Note: the PDK is modified. The flow below ran on IHP SG13G2 with a modified .lib file, in which the cells' delays, pin capacitances and power were randomly rescaled. The results are therefore not those of the original IHP SG13G2. The other PDK files (.lef, .gds, wire RC) are unchanged.

### src/rtl/row_scanner_if.sv
// -----------------------------------------------------------------------------
// row_scanner_if
//
// Row-buffer side of the scanner. It carries the read port, the clear/write
// port and the pacing pulses that go to the drawer.
//
//   address_read_row  [8:0]  row-buffer read address
//   read_buffer              bank being scanned out
//   data_read_row     [23:0] read data {R,G,B}, registered RAM, 1-cycle latency
//   address_clear_row [8:0]  clear write address
//   clear_buffer             bank targeted by the clear write
//   clear_we                 clear write enable
//   data_clear_row    [23:0] clear write data (background colour)
//   swap                     1-clk pulse: drawer advances to the next row
//   swap_screen              1-clk pulse: drawer restarts at row 0
//   draw_buffer              bank the drawer writes, always ~read_buffer
//
// The master modport is the scanner. The slave modport is the buffer and
// drawer side.
// -----------------------------------------------------------------------------
interface row_scanner_if;
    logic [8:0]  address_read_row;
    logic        read_buffer;
    logic [23:0] data_read_row;
    logic [8:0]  address_clear_row;
    logic        clear_buffer;
    logic        clear_we;
    logic [23:0] data_clear_row;
    logic        swap;
    logic        swap_screen;
    logic        draw_buffer;

    modport master (
        output address_read_row,
        output read_buffer,
        input  data_read_row,
        output address_clear_row,
        output clear_buffer,
        output clear_we,
        output data_clear_row,
        output swap,
        output swap_screen,
        output draw_buffer
    );

    modport slave (
        input  address_read_row,
        input  read_buffer,
        output data_read_row,
        input  address_clear_row,
        input  clear_buffer,
        input  clear_we,
        input  data_clear_row,
        input  swap,
        input  swap_screen,
        input  draw_buffer
    );
endinterface

### src/rtl/row_scanner.sv
// -----------------------------------------------------------------------------
// row_scanner
//
// This is the read-side counterpart to the row drawer. It generates display
// timing at one pixel per clk. It scans out the double-buffered 24-bit row
// buffer and drives RGB, sync and blank to the DAC. It also paces the drawer
// with the swap and swap_screen pulses. After a row has been scanned out, the
// scanner clears it back to the background colour.
//
// Ports
//   clk                  pixel clock
//   reset                synchronous, active-high
//   rb                   row-buffer and drawer bus (row_scanner_if.master)
//   red/green/blue [7:0] pixel colour; 0 outside the active area
//   hsync, vsync         active-low sync, aligned with the pixel
//   blank                high outside the active area, aligned with the pixel
//
// Pipeline
//   stage 0 (counters)   the read address is presented
//   stage 1              RAM data returns, and this pixel's clear write is issued
//   stage 2              RGB, sync and blank are registered
// -----------------------------------------------------------------------------
module row_scanner #(
    parameter int          H_ACTIVE = 320,
    parameter int          H_FP     = 8,
    parameter int          H_SYNC   = 48,
    parameter int          H_BP     = 24,
    parameter int          V_ACTIVE = 240,
    parameter int          V_FP     = 3,
    parameter int          V_SYNC   = 4,
    parameter int          V_BP     = 15,
    parameter logic [23:0] BG_COLOR = 24'h000000
) (
    input  logic          clk,
    input  logic          reset,
    row_scanner_if.master rb,
    output logic [7:0]    red,
    output logic [7:0]    green,
    output logic [7:0]    blue,
    output logic          hsync,
    output logic          vsync,
    output logic          blank
);

    localparam int H_TOTAL = H_ACTIVE + H_FP + H_SYNC + H_BP;
    localparam int V_TOTAL = V_ACTIVE + V_FP + V_SYNC + V_BP;
    localparam int HW      = $clog2(H_TOTAL);
    localparam int VW      = $clog2(V_TOTAL);

    localparam logic [HW-1:0] H_ACT_C   = HW'(H_ACTIVE);
    localparam logic [HW-1:0] H_LAST    = HW'(H_TOTAL - 1);
    localparam logic [HW-1:0] HS_START  = HW'(H_ACTIVE + H_FP);
    localparam logic [HW-1:0] HS_END    = HW'(H_ACTIVE + H_FP + H_SYNC);
    localparam logic [VW-1:0] V_ACT_C   = VW'(V_ACTIVE);
    localparam logic [VW-1:0] V_LAST    = VW'(V_TOTAL - 1);
    localparam logic [VW-1:0] V_SWAPMAX = VW'(V_ACTIVE - 2);
    localparam logic [VW-1:0] VS_START  = VW'(V_ACTIVE + V_FP);
    localparam logic [VW-1:0] VS_END    = VW'(V_ACTIVE + V_FP + V_SYNC);
    localparam logic [VW-1:0] V_CLR_A   = VW'(V_ACTIVE);
    localparam logic [VW-1:0] V_CLR_B   = VW'(V_ACTIVE + 1);
    localparam logic [8:0]    CLR_LAST  = 9'(H_ACTIVE - 1);

    localparam logic [1:0] ST_SCAN  = 2'd0;
    localparam logic [1:0] ST_CLR_A = 2'd1;
    localparam logic [1:0] ST_CLR_B = 2'd2;

    logic [HW-1:0] h_count, h_next;
    logic [VW-1:0] v_count, v_next;
    logic [1:0]    state;
    logic [8:0]    clr_cnt;
    logic          read_bank;
    logic          pace_next;
    logic          active0, hs0, vs0;
    logic          active_d1;
    logic          hs_d1, vs_d1, blank_d1;
    logic          hs_q, vs_q, blank_q;
    logic [23:0]   rgb_q;
    logic          clr_we_q, clr_bank_q;
    logic [8:0]    clr_addr_q;

    // NOTE: every always_comb output gets a default first, so no path leaves it
    // unassigned and no latch is inferred.
    always_comb begin
        h_next = h_count + HW'(1);
        v_next = v_count;
        if (h_count == H_LAST) begin
            h_next = '0;
            v_next = (v_count == V_LAST) ? '0 : v_count + VW'(1);
        end
    end

    // The bank flips on the clock edge that enters a pacing cycle. This way
    // read_buffer already holds the new bank during the pulse cycle and for the
    // whole line that follows, including the pixel-0 read at h_count 0.
    assign pace_next = (h_next == '0) && ((v_next <= V_SWAPMAX) || (v_next == V_LAST));

    assign active0 = (h_count < H_ACT_C) && (v_count < V_ACT_C);
    assign hs0     = !((h_count >= HS_START) && (h_count < HS_END));
    assign vs0     = !((v_count >= VS_START) && (v_count < VS_END));

    // The pulses decode the live counters so that the first one lands on clk 0
    // of line 0 after reset. They are gated by reset, because the counters
    // already sit at (0,0) while reset is held.
    assign rb.swap        = !reset && (h_count == '0) && (v_count <= V_SWAPMAX);
    assign rb.swap_screen = !reset && (h_count == '0) && (v_count == V_LAST);

    assign rb.address_read_row  = active0 ? 9'(h_count) : 9'd0;
    assign rb.read_buffer       = read_bank;
    assign rb.draw_buffer       = ~read_bank;
    assign rb.address_clear_row = clr_addr_q;
    assign rb.clear_buffer      = clr_bank_q;
    assign rb.clear_we          = clr_we_q;
    assign rb.data_clear_row    = BG_COLOR;

    assign red   = rgb_q[23:16];
    assign green = rgb_q[15:8];
    assign blue  = rgb_q[7:0];
    assign hsync = hs_q;
    assign vsync = vs_q;
    assign blank = blank_q;

    // NOTE: all state here updates with non-blocking assignments. Every register
    // then samples values from before the edge, and the stage delays line up.
    always_ff @(posedge clk) begin
        if (reset) begin
            h_count    <= '0;
            v_count    <= '0;
            read_bank  <= 1'b0;
            state      <= ST_SCAN;
            clr_cnt    <= '0;
            clr_we_q   <= 1'b0;
            clr_addr_q <= '0;
            clr_bank_q <= 1'b0;
            active_d1  <= 1'b0;
            hs_d1      <= 1'b1;
            vs_d1      <= 1'b1;
            blank_d1   <= 1'b1;
            hs_q       <= 1'b1;
            vs_q       <= 1'b1;
            blank_q    <= 1'b1;
            rgb_q      <= '0;
        end else begin
            h_count <= h_next;
            v_count <= v_next;
            if (pace_next) begin
                read_bank <= ~read_bank;
            end

            // Two-stage alignment of sync and blank with the RAM latency.
            active_d1 <= active0;
            hs_d1     <= hs0;
            vs_d1     <= vs0;
            blank_d1  <= ~active0;
            hs_q      <= hs_d1;
            vs_q      <= vs_d1;
            blank_q   <= blank_d1;
            rgb_q     <= active_d1 ? rb.data_read_row : 24'd0;

            case (state)
                ST_SCAN: begin
                    // Clear-after-read: write the address that was read one
                    // cycle ago. The RAM has already sampled it, so the read and
                    // the clear write never collide.
                    clr_we_q   <= active0;
                    clr_addr_q <= rb.address_read_row;
                    clr_bank_q <= read_bank;
                    if (h_count == '0 && v_count == V_CLR_A) begin
                        state   <= ST_CLR_A;
                        clr_cnt <= '0;
                    end else if (h_count == '0 && v_count == V_CLR_B) begin
                        state   <= ST_CLR_B;
                        clr_cnt <= '0;
                    end
                end
                ST_CLR_A, ST_CLR_B: begin
                    // Wipe a whole bank during vertical blanking. Both banks are
                    // clean before the next frame, whatever the drawer left behind.
                    clr_we_q   <= 1'b1;
                    clr_addr_q <= clr_cnt;
                    clr_bank_q <= (state == ST_CLR_B);
                    clr_cnt    <= clr_cnt + 9'd1;
                    if (clr_cnt == CLR_LAST) begin
                        state <= ST_SCAN;
                    end
                end
                default: begin
                    state    <= ST_SCAN;
                    clr_we_q <= 1'b0;
                end
            endcase
        end
    end

endmodule

### src/flat_wrapper.sv
// flat-port wrapper written by rule: the top's interface ports become plain ports
module row_scanner_flat 
#(
    parameter int          H_ACTIVE = 320,
    parameter int          H_FP     = 8,
    parameter int          H_SYNC   = 48,
    parameter int          H_BP     = 24,
    parameter int          V_ACTIVE = 240,
    parameter int          V_FP     = 3,
    parameter int          V_SYNC   = 4,
    parameter int          V_BP     = 15,
    parameter logic [23:0] BG_COLOR = 24'h000000
)
  (clk, reset, red, green, blue, hsync, vsync, blank, rb_address_read_row, rb_read_buffer, rb_data_read_row, rb_address_clear_row, rb_clear_buffer, rb_clear_we, rb_data_clear_row, rb_swap, rb_swap_screen, rb_draw_buffer);
  row_scanner_if rb_i ();
  input  logic clk;
  input  logic reset;
  output logic [7:0] red;
  output logic [7:0] green;
  output logic [7:0] blue;
  output logic hsync;
  output logic vsync;
  output logic blank;
  output wire logic [$bits(rb_i.address_read_row)-1:0] rb_address_read_row;
  output wire logic [$bits(rb_i.read_buffer)-1:0] rb_read_buffer;
  input wire logic [$bits(rb_i.data_read_row)-1:0] rb_data_read_row;
  output wire logic [$bits(rb_i.address_clear_row)-1:0] rb_address_clear_row;
  output wire logic [$bits(rb_i.clear_buffer)-1:0] rb_clear_buffer;
  output wire logic [$bits(rb_i.clear_we)-1:0] rb_clear_we;
  output wire logic [$bits(rb_i.data_clear_row)-1:0] rb_data_clear_row;
  output wire logic [$bits(rb_i.swap)-1:0] rb_swap;
  output wire logic [$bits(rb_i.swap_screen)-1:0] rb_swap_screen;
  output wire logic [$bits(rb_i.draw_buffer)-1:0] rb_draw_buffer;
  assign rb_address_read_row = rb_i.address_read_row;
  assign rb_read_buffer = rb_i.read_buffer;
  assign rb_i.data_read_row = rb_data_read_row;
  assign rb_address_clear_row = rb_i.address_clear_row;
  assign rb_clear_buffer = rb_i.clear_buffer;
  assign rb_clear_we = rb_i.clear_we;
  assign rb_data_clear_row = rb_i.data_clear_row;
  assign rb_swap = rb_i.swap;
  assign rb_swap_screen = rb_i.swap_screen;
  assign rb_draw_buffer = rb_i.draw_buffer;
  row_scanner #(.H_ACTIVE(H_ACTIVE), .H_FP(H_FP), .H_SYNC(H_SYNC), .H_BP(H_BP), .V_ACTIVE(V_ACTIVE), .V_FP(V_FP), .V_SYNC(V_SYNC), .V_BP(V_BP), .BG_COLOR(BG_COLOR)) u_core (.clk(clk), .reset(reset), .rb(rb_i), .red(red), .green(green), .blue(blue), .hsync(hsync), .vsync(vsync), .blank(blank));
endmodule
### config.mk
export PLATFORM = ihp-sg13g2
export DESIGN_NAME = row_scanner_flat
export DESIGN_NICKNAME = d
export VERILOG_FILES = /design/src/rtl/row_scanner_if.sv /design/src/rtl/row_scanner.sv /design/src/flat_wrapper.sv
export SDC_FILE = /design/constraint.sdc
export NUM_CORES = 1
export LEC_CHECK = 0
export ABC_AREA = 1
export BUFFER_PORTS_ARGS = -buffer_cell sg13g2_buf_4
export CELL_PAD_IN_SITES_DETAIL_PLACEMENT = 0
export CELL_PAD_IN_SITES_GLOBAL_PLACEMENT = 1
export CORE_AREA = 18 18 151 154
export CTS_CLUSTER_DIAMETER = 150
export DETAILED_ROUTE_END_ITERATION = 6
export DIE_AREA = 0 0 169 172
export LIB_FILES = /design/modified/sg13g2_stdcell_typ_1p20V_25C.lib
export PLACE_DENSITY = 0.86
export SLEW_MARGIN = 25
export SYNTH_ARGS = -nofsm -noshare
export SYNTH_HDL_FRONTEND = slang
export SYNTH_SLANG_ARGS = --single-unit
### constraint.sdc
create_clock -name clk -period 0.8 [get_ports clk]
set_input_delay 0.08 -clock clk [delete_from_list [all_inputs] [get_ports clk]]
set_output_delay 0.08 -clock clk [all_outputs]
set_load 0.03 [all_outputs]
### ihp-sg13g2_excerpts/config.mk
# Some lines of ihp-sg13g2/config.mk
# A value set with ?= is a default, which the design's own settings replace.
export DONT_USE_CELLS += \
sg13g2_lgcp_1 \
sg13g2_sighold \
sg13g2_slgcp_1 \
sg13g2_dfrbp_2
export MIN_ROUTING_LAYER    ?= Metal2
export MAX_ROUTING_LAYER    ?= Metal5
### ihp-sg13g2_excerpts/tech.lef
# Some lines of ihp-sg13g2/lef/sg13g2_tech.lef
LAYER Metal2
  TYPE ROUTING ;
  DIRECTION VERTICAL ;
  PITCH 0.48 ;
  WIDTH 0.20 ;
END Metal2
LAYER Metal3
  TYPE ROUTING ;
  DIRECTION HORIZONTAL ;
  PITCH 0.42 ;
  WIDTH 0.20 ;
END Metal3
LAYER Metal4
  TYPE ROUTING ;
  DIRECTION VERTICAL ;
  PITCH 0.48 ;
  WIDTH 0.20 ;
END Metal4
LAYER Metal5
  TYPE ROUTING ;
  DIRECTION HORIZONTAL ;
  PITCH 0.42 ;
  WIDTH 0.20 ;
END Metal5
# Some lines of ihp-sg13g2/lef/sg13g2_stdcell.lef
SITE CoreSite
  CLASS CORE ;
  SIZE 0.48 BY 3.78 ;
END CoreSite
### ihp-sg13g2_excerpts/setRC.tcl
# Some lines of ihp-sg13g2/setRC.tcl
# kohm/um and pF/um, for estimates until the routed wires are extracted.
set_layer_rc -layer Metal2 -resistance 2.53519E-03 -capacitance 1.69121E-04
set_layer_rc -layer Metal3 -resistance 1.54329E-03 -capacitance 1.82832E-04
set_layer_rc -layer Metal4 -resistance 6.31424E-04 -capacitance 1.66454E-04
set_layer_rc -layer Metal5 -resistance 6.84051E-04 -capacitance 8.57431E-05
set_wire_rc -signal -resistance 2.07259E-03 -capacitance 1.73072E-04
set_wire_rc -clock -resistance 2.48603E-03 -capacitance 1.44812E-04
### ihp-sg13g2_excerpts/modified/cells.lib
/* Modified .lib (not the original IHP SG13G2 values) */
/* An excerpt, not the whole library; the values are the modified ones that the flow read. Cells:
   for some kinds of gate, the type with the most instances after synthesis. Some cells of the worst
   setup path after synthesis are included. Delay tables are given for some arcs of that path, cut
   to the rows and columns near its slews and loads. The other tables are samples, cut to their
   first index points. Everything else is left out. */
/* /design/modified/sg13g2_stdcell_typ_1p20V_25C.lib (modified) */
library (sg13g2_stdcell_typ_1p20V_25C) {
  delay_model : table_lookup;
  capacitive_load_unit (1,pf);
  leakage_power_unit : "1pW";
  time_unit : "1ns";
  voltage_unit : "1V";
  nom_voltage : 1.2;
  power_lut_template (POWER_7x7ds1) {
    variable_1 : input_transition_time;
    variable_2 : total_output_net_capacitance;
  }
  lu_table_template (TIMING_DELAY_7x7ds1) {
    variable_1 : input_net_transition;
    variable_2 : total_output_net_capacitance;
  }
  power_lut_template (passive_POWER_7x1ds1) {
    variable_1 : input_transition_time;
  }
  cell (sg13g2_a21oi_1) {
    area : 9.072;
    cell_leakage_power : 108.753;
    pin (Y) {
      direction : "output";
      function : "!((A1*A2)+B1)";
    }
    pin (A1) {
      direction : "input";
      capacitance : 0.00310434;
    }
    pin (A2) {
      direction : "input";
      capacitance : 0.00314097;
    }
    pin (B1) {
      direction : "input";
      capacitance : 0.00296464;
    }
  }
  cell (sg13g2_a21oi_2) {
    area : 14.5152;
    pin (Y) {
      direction : "output";
      function : "!((A1*A2)+B1)";
      timing () {
        related_pin : "A2";
        timing_sense : negative_unate;
        timing_type : combinational;
        cell_rise (TIMING_DELAY_7x7ds1) {
          index_1 ("0.0186, 0.0966");
          index_2 ("0.001, 0.0468");
          values ( \
            "0.0249877, 0.0910043", \
            "0.0384888, 0.107239" \
          );
        }
      }
    }
    pin (A1) {
      direction : "input";
      capacitance : 0.00598743;
    }
    pin (A2) {
      direction : "input";
      capacitance : 0.00626269;
    }
    pin (B1) {
      direction : "input";
      capacitance : 0.00580931;
    }
  }
  cell (sg13g2_and3_1) {
    area : 12.7008;
    cell_leakage_power : 162.795;
    pin (X) {
      direction : "output";
      function : "(A*B*C)";
      timing () {
        related_pin : "A";
        timing_sense : positive_unate;
        timing_type : combinational;
        cell_rise (TIMING_DELAY_7x7ds1) {
          index_1 ("0.0186, 0.0966, 0.174");
          index_2 ("0.001, 0.0234, 0.039");
          values ( \
            "0.0818094, 0.150612, 0.190619", \
            "0.110747, 0.180014, 0.220283", \
            "0.131813, 0.202477, 0.242765" \
          );
        }
      }
    }
    pin (A) {
      direction : "input";
      capacitance : 0.00273858;
    }
    pin (B) {
      direction : "input";
      capacitance : 0.00271556;
    }
    pin (C) {
      direction : "input";
      capacitance : 0.00272428;
    }
  }
  cell (sg13g2_buf_1) {
    area : 7.2576;
    cell_leakage_power : 150.031;
    pin (X) {
      direction : "output";
      function : "A";
      timing () {
        related_pin : "A";
        timing_sense : positive_unate;
        timing_type : combinational;
        cell_rise (TIMING_DELAY_7x7ds1) {
          index_1 ("0.0186, 0.0966, 0.174");
          index_2 ("0.001, 0.0234");
          values ( \
            "0.0273355, 0.0634233", \
            "0.0456359, 0.0820754", \
            "0.0570834, 0.0939284" \
          );
        }
      }
    }
    pin (A) {
      direction : "input";
      capacitance : 0.00237656;
    }
  }
  cell (sg13g2_dfrbpq_1) {
    area : 48.9888;
    cell_leakage_power : 663.671;
    pin (Q) {
      direction : "output";
      function : "IQ";
      timing () {
        related_pin : "CLK";
        timing_sense : non_unate;
        timing_type : rising_edge;
        cell_rise (TIMING_DELAY_7x7ds1) {
          index_1 ("0.0186, 0.0966, 0.174");
          index_2 ("0.001, 0.0234");
          values ( \
            "0.137555, 0.194969", \
            "0.170617, 0.228538", \
            "0.193206, 0.25102" \
          );
        }
      }
    }
    pin (CLK) {
      direction : "input";
      capacitance : 0.00252041;
      internal_power () {
        rise_power (passive_POWER_7x1ds1) {
          index_1 ("0.0186, 0.0966");
          values ( \
            "0.00695948, 0.00671611" \
          );
        }
      }
    }
    pin (D) {
      direction : "input";
      capacitance : 0.00129185;
    }
    pin (RESET_B) {
      direction : "input";
      capacitance : 0.00462886;
    }
    ff (IQ,IQN) {
      clear : "RESET_B'";
      clocked_on : "CLK";
      next_state : "D";
    }
  }
  cell (sg13g2_inv_1) {
    area : 5.4432;
    cell_leakage_power : 86.3144;
    pin (Y) {
      direction : "output";
      function : "!(A)";
      internal_power () {
        related_pin : "A";
        rise_power (POWER_7x7ds1) {
          index_1 ("0.0186, 0.0966");
          index_2 ("0.001, 0.0234");
          values ( \
            "0.000971757, 0.00124962", \
            "0.000971469, 0.00109494" \
          );
        }
      }
    }
    pin (A) {
      direction : "input";
      capacitance : 0.00246601;
    }
  }
  cell (sg13g2_inv_2) {
    area : 7.2576;
    pin (Y) {
      direction : "output";
      function : "!(A)";
      timing () {
        related_pin : "A";
        timing_sense : negative_unate;
        timing_type : combinational;
        cell_rise (TIMING_DELAY_7x7ds1) {
          index_1 ("0.0186, 0.0966");
          index_2 ("0.001, 0.0468");
          values ( \
            "0.00876208, 0.041308", \
            "0.0164951, 0.0620908" \
          );
        }
      }
    }
    pin (A) {
      direction : "input";
      capacitance : 0.0048804;
    }
  }
  cell (sg13g2_nand2_1) {
    area : 7.2576;
    cell_leakage_power : 76.3709;
    pin (Y) {
      direction : "output";
      function : "!(A*B)";
      internal_power () {
        related_pin : "B";
        rise_power (POWER_7x7ds1) {
          index_1 ("0.0186, 0.0966");
          index_2 ("0.001, 0.0234");
          values ( \
            "0.00136189, 0.00146489", \
            "0.00125538, 0.00136985" \
          );
        }
      }
    }
    pin (A) {
      direction : "input";
      capacitance : 0.00259734;
    }
    pin (B) {
      direction : "input";
      capacitance : 0.00268031;
    }
  }
  cell (sg13g2_nand3_1) {
    area : 9.072;
    pin (Y) {
      direction : "output";
      function : "!(A*B*C)";
      timing () {
        related_pin : "A";
        timing_sense : negative_unate;
        timing_type : combinational;
        cell_fall (TIMING_DELAY_7x7ds1) {
          index_1 ("0.0186, 0.0966");
          index_2 ("0.001, 0.0234");
          values ( \
            "0.0232827, 0.0955288", \
            "0.0367929, 0.115053" \
          );
        }
      }
    }
    pin (A) {
      direction : "input";
      capacitance : 0.00259179;
    }
    pin (B) {
      direction : "input";
      capacitance : 0.00270854;
    }
    pin (C) {
      direction : "input";
      capacitance : 0.00268125;
    }
  }
  cell (sg13g2_nor2_1) {
    area : 7.2576;
    cell_leakage_power : 139.311;
    pin (Y) {
      direction : "output";
      function : "!(A+B)";
      timing () {
        related_pin : "A";
        timing_sense : negative_unate;
        timing_type : combinational;
        cell_rise (TIMING_DELAY_7x7ds1) {
          index_1 ("0.0186, 0.0966, 0.174");
          index_2 ("0.001, 0.0234, 0.039");
          values ( \
            "0.0373336, 0.153896, 0.233799", \
            "0.0583934, 0.181596, 0.261768", \
            "0.0698365, 0.205764, 0.286959" \
          );
        }
      }
    }
    pin (A) {
      direction : "input";
      capacitance : 0.0022501;
    }
    pin (B) {
      direction : "input";
      capacitance : 0.0021601;
    }
  }
  cell (sg13g2_o21ai_1) {
    area : 9.072;
    cell_leakage_power : 217.821;
    pin (Y) {
      direction : "output";
      function : "!((A1+A2)*B1)";
      timing () {
        related_pin : "A1";
        timing_sense : negative_unate;
        timing_type : combinational;
        cell_rise (TIMING_DELAY_7x7ds1) {
          index_1 ("0.0186, 0.0966");
          index_2 ("0.001, 0.0234, 0.039");
          values ( \
            "0.0334207, 0.111813, 0.165492", \
            "0.0476741, 0.128016, 0.181836" \
          );
        }
      }
    }
    pin (A1) {
      direction : "input";
      capacitance : 0.00256238;
    }
    pin (A2) {
      direction : "input";
      capacitance : 0.00253886;
    }
    pin (B1) {
      direction : "input";
      capacitance : 0.00243932;
    }
  }
  cell (sg13g2_or2_1) {
    area : 9.072;
    cell_leakage_power : 144.768;
    pin (X) {
      direction : "output";
      function : "(A+B)";
      timing () {
        related_pin : "A";
        timing_sense : positive_unate;
        timing_type : combinational;
        cell_rise (TIMING_DELAY_7x7ds1) {
          index_1 ("0.0186, 0.0966, 0.174");
          index_2 ("0.001, 0.0234");
          values ( \
            "0.0349474, 0.0758514", \
            "0.0579888, 0.0992174", \
            "0.0728481, 0.114616" \
          );
        }
      }
    }
    pin (A) {
      direction : "input";
      capacitance : 0.00199969;
    }
    pin (B) {
      direction : "input";
      capacitance : 0.00186067;
    }
  }
  cell (sg13g2_tiehi) {
    area : 7.2576;
    cell_leakage_power : 76.0666;
    pin (L_HI) {
      direction : "output";
      function : "1";
    }
  }
  cell (sg13g2_xnor2_1) {
    area : 14.5152;
    cell_leakage_power : 259.04;
    pin (Y) {
      direction : "output";
      function : "!(A^B)";
      timing () {
        related_pin : "A";
        timing_sense : non_unate;
        timing_type : combinational;
        cell_rise (TIMING_DELAY_7x7ds1) {
          index_1 ("0.0186, 0.0966");
          index_2 ("0.001, 0.0234, 0.039");
          values ( \
            "0.0407971, 0.139811, 0.20726", \
            "0.0614534, 0.163937, 0.231659" \
          );
        }
      }
    }
    pin (A) {
      direction : "input";
      capacitance : 0.00404769;
    }
    pin (B) {
      direction : "input";
      capacitance : 0.00366358;
    }
  }
}
The following results are with the modified .lib, not the original.
* After elaboration in Yosys (flattened, before gate mapping)
Cells that the tools add are included.
** Storage, ports and cells
- Bits in registers :: 72
- Input bits :: 26
- Output and inout bits :: 75
** Operators by class
- $add $sub $neg :: 3
- Order comparisons :: 8
- Eq/ne operators :: 10
- Muxes and demuxes :: 14
- Bitwise logic cells :: 3
- Reduce and logical (&&, ||, !) cells :: 21
** Operator list (number)
- two-way mux 9 bit :: 6
- == test 9 bit (second input constant) :: 4
- one-hot mux 9 bit (2 select lines) :: 2
- adder 9 x 1 -> 9 bit (second input constant) :: 3
- == test 9 x 8 -> 1 bit (second input constant) :: 2
- <= comparator 9 x 8 -> 1 bit (second input constant) :: 2
- zero test 9 bit :: 2
- < comparator 9 x 8 -> 1 bit (second input constant) :: 2
- < comparator 9 bit (second input constant) :: 2
- >= comparator 9 x 8 -> 1 bit (second input constant) :: 1
- >= comparator 9 bit (second input constant) :: 1
- logical AND 1 bit :: 9
- two-way mux 2 bit :: 3
- one-hot mux 1 bit (2 select lines) :: 2
- one-hot mux 2 bit (2 select lines) :: 1
- AND reduction 2 bit :: 2
- OR reduction 2 bit :: 2
- zero test 1 bit :: 3
- != test 3 x 1 -> 1 bit (second input constant) :: 1
- inverter 1 bit :: 3
- == test 2 x 1 -> 1 bit (second input constant) :: 1
- == test 2 bit (second input constant) :: 1
- zero test 2 bit :: 1
- != test 2 x 1 -> 1 bit (second input constant) :: 1
- 2 further kinds :: 2

* Depth between registers and ports, before layout
- Word-level depth :: 6
- Depth in mapped cells :: 18
- Gate-level depth less buffers :: 18

* Worst setup path after synthesis
Ideal clock, no wire load.
- Path kind :: register to register
- From :: reg u_core.h_count[0]
- To :: reg u_core.read_bank, in the netlist u_core.rb.read_buffer
- Arrival :: 626 ps
- Required time :: 699 ps
- Setup slack :: 73 ps
- Stages on the path, launching flop included :: 16
- Clock period less this slack :: 727 ps
- Cell sequence :: dfrbpq_1 -> nand2_2 -> inv_4 -> nand3_1 -> inv_2 -> nand2_2 -> inv_2 -> nand3_1 -> inv_2 -> nand2_2 -> nand2_1 -> nand3_1 -> nand3b_1 -> nand2_1 -> nand3_1 -> a21oi_2
** Between the ends
- Longest elaborated chain between the ends :: 5
** RTL lines
- start, declared :: RTL line row_scanner.sv:67 : logic [HW-1:0] h_count, h_next;
- start signal, assigned :: RTL line row_scanner.sv:143 : h_count <= h_next;
- == test 9 bit :: RTL line row_scanner.sv:86 : if (h_count == H_LAST) begin
- two-way mux 9 bit :: RTL line row_scanner.sv:86
- <= comparator 9 x 8 -> 1 bit or == test 9 bit (tied branches) :: RTL line row_scanner.sv:95 : assign pace_next = (h_next == '0) && ((v_next <= V_SWAPMAX) || (v_next == V_LAST));
- logical OR 1 bit :: RTL line row_scanner.sv:95
- logical AND 1 bit * :: RTL line row_scanner.sv:95
- end signal, assigned :: RTL line row_scanner.sv:146 : read_bank <= ~read_bank;
- end, declared :: RTL line row_scanner.sv:71 : logic read_bank;
Every way passes the cells marked *; elsewhere a longest branch is shown, timed or not.
A chain may end at the register's enable or synchronous reset.

* Final worst setup path
- From :: reg u_core.h_count[8]
- To :: out rb_swap_screen
** Between the ends
- Longest elaborated chain between the ends :: 3
** RTL lines
- zero test 9 bit :: RTL line row_scanner.sv:105 : assign rb.swap_screen = !reset && (h_count == '0) && (v_count == V_LAST);
- logical AND 1 bit (2 in a row) :: RTL line row_scanner.sv:105
- end, declared :: RTL line flat_wrapper.sv:32 : output wire logic [$bits(rb_i.swap_screen)-1:0] rb_swap_screen;
No other way between the ends.

* The excerpt's cells in the synthesized netlist
** Instances and area
- nand2_1 :: number 116, area of all instances 841.9 µm²
- inv_1 :: number 114, area of all instances 620.5 µm²
- dfrbpq_1 :: number 72, area of all instances 3527.2 µm²
- buf_1 :: number 33, area of all instances 239.5 µm²
- nand3_1 :: number 27, area of all instances 244.9 µm²
- a21oi_1 :: number 25, area of all instances 226.8 µm²
- o21ai_1 :: number 15, area of all instances 136.1 µm²
- nor2_1 :: number 7, area of all instances 50.8 µm²
- inv_2 :: number 4, area of all instances 29.0 µm²
- xnor2_1 :: number 3, area of all instances 43.5 µm²
- a21oi_2 :: number 2, area of all instances 29.0 µm²
- and3_1 :: number 1, area of all instances 12.7 µm²
- or2_1 :: number 1, area of all instances 9.1 µm²
- tiehi :: number 1, area of all instances 7.3 µm²
- other types (11) :: number 38, area of all instances 411.6 µm²
- total :: number 459, area of all instances 6429.9 µm²

* Cell delays on the worst setup path before layout
Ideal clock, no wire load.
** Launch
- Path kind :: register to register
- Launch clock arrival :: 0.0000 ns
** Arc by arc
- dfrbpq_1 :: arc CLK to Q, transitions rise to rise, input slew 0.0000 ns, fanout 3, load capacitance 0.0106 pF, cell delay 0.1544 ns, output arrival 0.1544 ns
- nand2_2 :: arc B to Y, transitions rise to fall, input slew 0.0477 ns, fanout 2, load capacitance 0.0120 pF, cell delay 0.0358 ns, output arrival 0.1902 ns
- inv_4 :: arc A to Y, transitions fall to rise, input slew 0.0276 ns, fanout 4, load capacitance 0.0111 pF, cell delay 0.0128 ns, output arrival 0.2030 ns
- nand3_1 :: arc A to Y, transitions rise to fall, input slew 0.0101 ns, fanout 4, load capacitance 0.0123 pF, cell delay 0.0580 ns, output arrival 0.2611 ns
- inv_2 :: arc A to Y, transitions fall to rise, input slew 0.0672 ns, fanout 5, load capacitance 0.0189 pF, cell delay 0.0294 ns, output arrival 0.2905 ns
- nand2_2 :: arc B to Y, transitions rise to fall, input slew 0.0260 ns, fanout 3, load capacitance 0.0105 pF, cell delay 0.0301 ns, output arrival 0.3206 ns
- inv_2 :: arc A to Y, transitions fall to rise, input slew 0.0230 ns, fanout 3, load capacitance 0.0080 pF, cell delay 0.0143 ns, output arrival 0.3349 ns
- nand3_1 :: arc A to Y, transitions rise to fall, input slew 0.0121 ns, fanout 4, load capacitance 0.0125 pF, cell delay 0.0590 ns, output arrival 0.3939 ns
- inv_2 :: arc A to Y, transitions fall to rise, input slew 0.0669 ns, fanout 2, load capacitance 0.0077 pF, cell delay 0.0195 ns, output arrival 0.4134 ns
- nand2_2 :: arc A to Y, transitions rise to fall, input slew 0.0157 ns, fanout 5, load capacitance 0.0126 pF, cell delay 0.0278 ns, output arrival 0.4412 ns
- nand2_1 :: arc A to Y, transitions fall to rise, input slew 0.0278 ns, fanout 1, load capacitance 0.0026 pF, cell delay 0.0159 ns, output arrival 0.4571 ns
- nand3_1 :: arc A to Y, transitions rise to fall, input slew 0.0141 ns, fanout 1, load capacitance 0.0020 pF, cell delay 0.0256 ns, output arrival 0.4827 ns
- nand3b_1 :: arc A_N to Y, transitions fall to fall, input slew 0.0222 ns, fanout 1, load capacitance 0.0026 pF, cell delay 0.0462 ns, output arrival 0.5290 ns
- nand2_1 :: arc A to Y, transitions fall to rise, input slew 0.0262 ns, fanout 2, load capacitance 0.0056 pF, cell delay 0.0203 ns, output arrival 0.5492 ns
- nand3_1 :: arc C to Y, transitions rise to fall, input slew 0.0182 ns, fanout 1, load capacitance 0.0062 pF, cell delay 0.0468 ns, output arrival 0.5960 ns
- a21oi_2 :: arc A2 to Y, transitions fall to rise, input slew 0.0425 ns, fanout 1, load capacitance 0.0013 pF, cell delay 0.0295 ns, output arrival 0.6256 ns
** End of the path
- Arrival :: 0.6256 ns
- Required time :: 0.6986 ns
- Setup slack :: 0.0730 ns

The following results are with the modified .lib, not the original.
==> metrics.md <==
| Metric | Value |
|---|---|
| Clock transition at path regs | about 0.020 ns |
| Well Taps | 0 |
| Initial DRT Pass Iterations | 4 |
| Cts bufs inserted | 17 |
| Cell taking the most area after synthesis | dfrbpq_1 |
| Pwr Total | ~0.0058 W |
| Starting Density | 36.7% |
| Slew Limit Fails | 0 |
| Max-slew headroom | about 96% |
| Post-synth top flop | dfrbpq_1 |
| Design Area, Final | ~9600 um^2 |
| DRC viols | 0 |
| Worst-Skew Late Latency | 0.17 ns |
| Clock buffer depth | 2 |
| Sink Count | 72 |
| Most frequent cells in the layout | inv_1 (104), nand2_1 (101), buf_4 (73), tiehi (72), dfrbpq_1 (68) |
| CP Class | register to output pin |
| Internal Power | 0.00449 W |
| PnR worst setup slack | -0.0459 ns |
| Synth Instances | 459 |
| Syn Area/Cell | roughly 14 um^2 |
| Post-synthesis xor/xnor area fraction | less than 1% |
| Max Cap Viol | 0 |
| Core ar. | 17500 um^2 |
| CP max FO | 3 |
| Cell Rows | 35 |
| Status | finished with violations |
| Number of synthesized register bits | 72 |
| Post-Syn Area | 6430 um^2 |
| Die area | 29100 um^2 |
| Min Tclk post-route | 0.846 ns |
| Main combinational cell family by area after synthesis | simple AND/OR/NAND/NOR gates |
| R2R setup slack | -0.01 ns |
| Nets | 740 |
| DR vias | about 3300 |
| Failing checks | fanout limit, setup timing |
| Root Buffer | buf_4 |
| Post-route ant nets | 0 |
| Synth-to-layout area growth | 49.3% |
| Vias in the first global route | 3437 |
| Simple-gate share of the synthesized area | about 22% |
| Sequential share of power | 54.2% |
| Worst hold path type | input pin to register |
| Data required time of the worst path | 0.72 ns |
| Period utilization | 106% |
| Routed wire length | 13700 um |
| Die Ht | 172 um |
| Switch Pwr | 0.00128 W |
| Port bufs | 76 |
| Crit path arrival time | 0.77 ns |
| Post-synthesis mux area share | 0% |
| Synth area leaders | dfrbpq_1 (55%), nand2_1 (13%), inv_1 (9.7%) |
| Die W | approximately 170 um |
| PD cells | 601 nW/um^2 |
| Syn. warnings | 1 |
| Core Util, Final | 54.8% |
| Fmax | 1.18 GHz |
| WL/cell | between 15 and 20 um |
| Total Routing Usage GR | 6.64% |
| Worst Setup Start Kind | register |
| H-tree Lvls | 4 |
| First-pass GRT wire length | 21500 um |
| Critical path capture point type | output pin |
| Antenna violations before repair | 0 |
| Post-synthesis sequential area ratio | between 50% and 60% |
| GR Overflow Total | 0 |
| Commonest non-fill, non-tap cell in the layout | inv_1 |
| Leak pwr | roughly 730 nW |
| Hold Slack | 0.200 ns |
| # diodes | 0 |
| IO Pins | 101 |
| Switching share of power | 22.2% |
| Placer Congestion | 0.561 |
| Max-fanout violation count | 1 |
| DR iter-0 viols | 147 |
| Synth top area share | a little over half |
| CTS tree | built |
| Compound-gate portion of the synthesized area | 7.87% |
| Netlist cell types | 25 |
| HPWL after DPL | 10400 um |
| Share of cells above drive strength 1 | between 20% and 30% |
| Final setup fails | 6 |
| Final Hold Fails | 0 |
| Clock power share | 37.2% |
| Clock skew | 0.00398 ns |
| Combinational Power Share | approximately 8.6% |
| Worst-margin pin slew | between 0.1 and 0.15 ns |
| Setup_tns | -0.0898 ns |
| RSZ-0062 raised after global routing | true |
| Pin count of the biggest net entering global routing | 17 |
| Routed vias/inst | between 4 and 5 |
| Fill cells | around 980 |
| Max IR drop VDD | 15200 uV |
| Placement Cell Area | between 8000 and 9000 um^2 |
## layer usage
metal	GRT usage, %	wire, um	vias to the layer above
Metal1	-	-	1838
Metal2	17.2	7290	1390
Metal3	10.2	5930	90
Metal4	0.0964	444	0
Metal5	0	0	-
## worst paths after layout
path / from / to / cells past startpoint
min reg2reg: u_core.vs_d1$_SDFF_PP1_ / u_core.vsync$_SDFF_PP1_ / 1
max reg2reg: u_core.h_count[8]$_SDFF_PP0_ / u_core.rb.read_buffer$_SDFFE_PP0P_ / 16
min: rb_data_read_row[8] / u_core.rgb_q[8]$_SDFF_PP0_ / 4
max: u_core.h_count[8]$_SDFF_PP0_ / rb_swap_screen / 6
## worst max-delay path: stages (launching register included)
cell and delay (ns):
dfrbpq_2 0.16, or2_1 0.06, nor4_2 0.11, buf_2 0.06, buf_2 0.04, and3_1 0.10
buf_4 0.06
## synth_stat cells (2+ instances only)
cell type / instances
a21oi_1: 25
dfrbpq_1: 72
inv_2: 4
inv_1: 114
nand3b_1: 2
nand2_2: 6
nand2_1: 116
nand4_1: 7
buf_1: 33
xnor2_1: 3
o21ai_1: 15
nand3_1: 27
nand2b_1: 9
a22oi_1: 8
nor2_1: 7
a21oi_2: 2
## repair_timing
item                                   4_1_cts  5_1_grt
endpoints found under the hold margin       25        0
hold buffers                                25        0
pin swaps                                    6        8
gates resized for setup                     19       29
setup endpoints to repair                   19       21
setup buffers                               29       12
## layout make-up
type                            instances  area [um^2]  share of cell area (%)
Clock buffer                           25          464                    4.84
Tie cell                               96          697                    7.26
Inverter                              119          693                    7.22
Timing Repair Buffer                  175         2140                    22.3
Multi-Input combinational cell        233         2070                    21.5
Sequential cell                        72         3530                    36.8
## metrics by stage
step | worst slack (ns) | cells
floorplan | 0.0730 | 553
global placement | -0.0187 | 634
detailed placement | -0.0318 | 634
CTS | -0.0484 | 711
global route | -0.0988 | 720
finish | -0.0459 | 720
## power by group through the flow
stage                     clock (W)  combinational (W)  sequential, W
after floorplan                   0           0.000194        0.00319
after global placement            0           0.000390        0.00314
after detailed placement          0           0.000395        0.00314
after CTS                   0.00223           0.000476        0.00313
after global routing        0.00239           0.000548        0.00313
final                       0.00215           0.000498        0.00313
## registers in the layout, indices dropped and copies added (netlist names)
signal,count
u_core.rb.read_buffer,1
u_core.hs_d1,1
u_core.rgb_q,24
u_core.v_count,9
u_core.rb.clear_buffer,1
u_core.clr_cnt,9
u_core.vs_d1,1
u_core.blank,1
u_core.active_d1,1
u_core.rb.clear_we,1
u_core.blank_d1,1
u_core.hsync,1
u_core.state,2
u_core.vsync,1
u_core.rb.address_clear_row,9
u_core.h_count,9
## cells by family (layout without fill, tap and decap cells)
kind of cell              Yosys count  count (layout)
AOI/OAI and AO/OA                  52              52
xor gates and xnor gates            3               3
buffers and inverters             152             319
DFF                                72              72
other                               2              96
and+or+nand+nor                   178             178
Power figures use the tool's default switching activity.
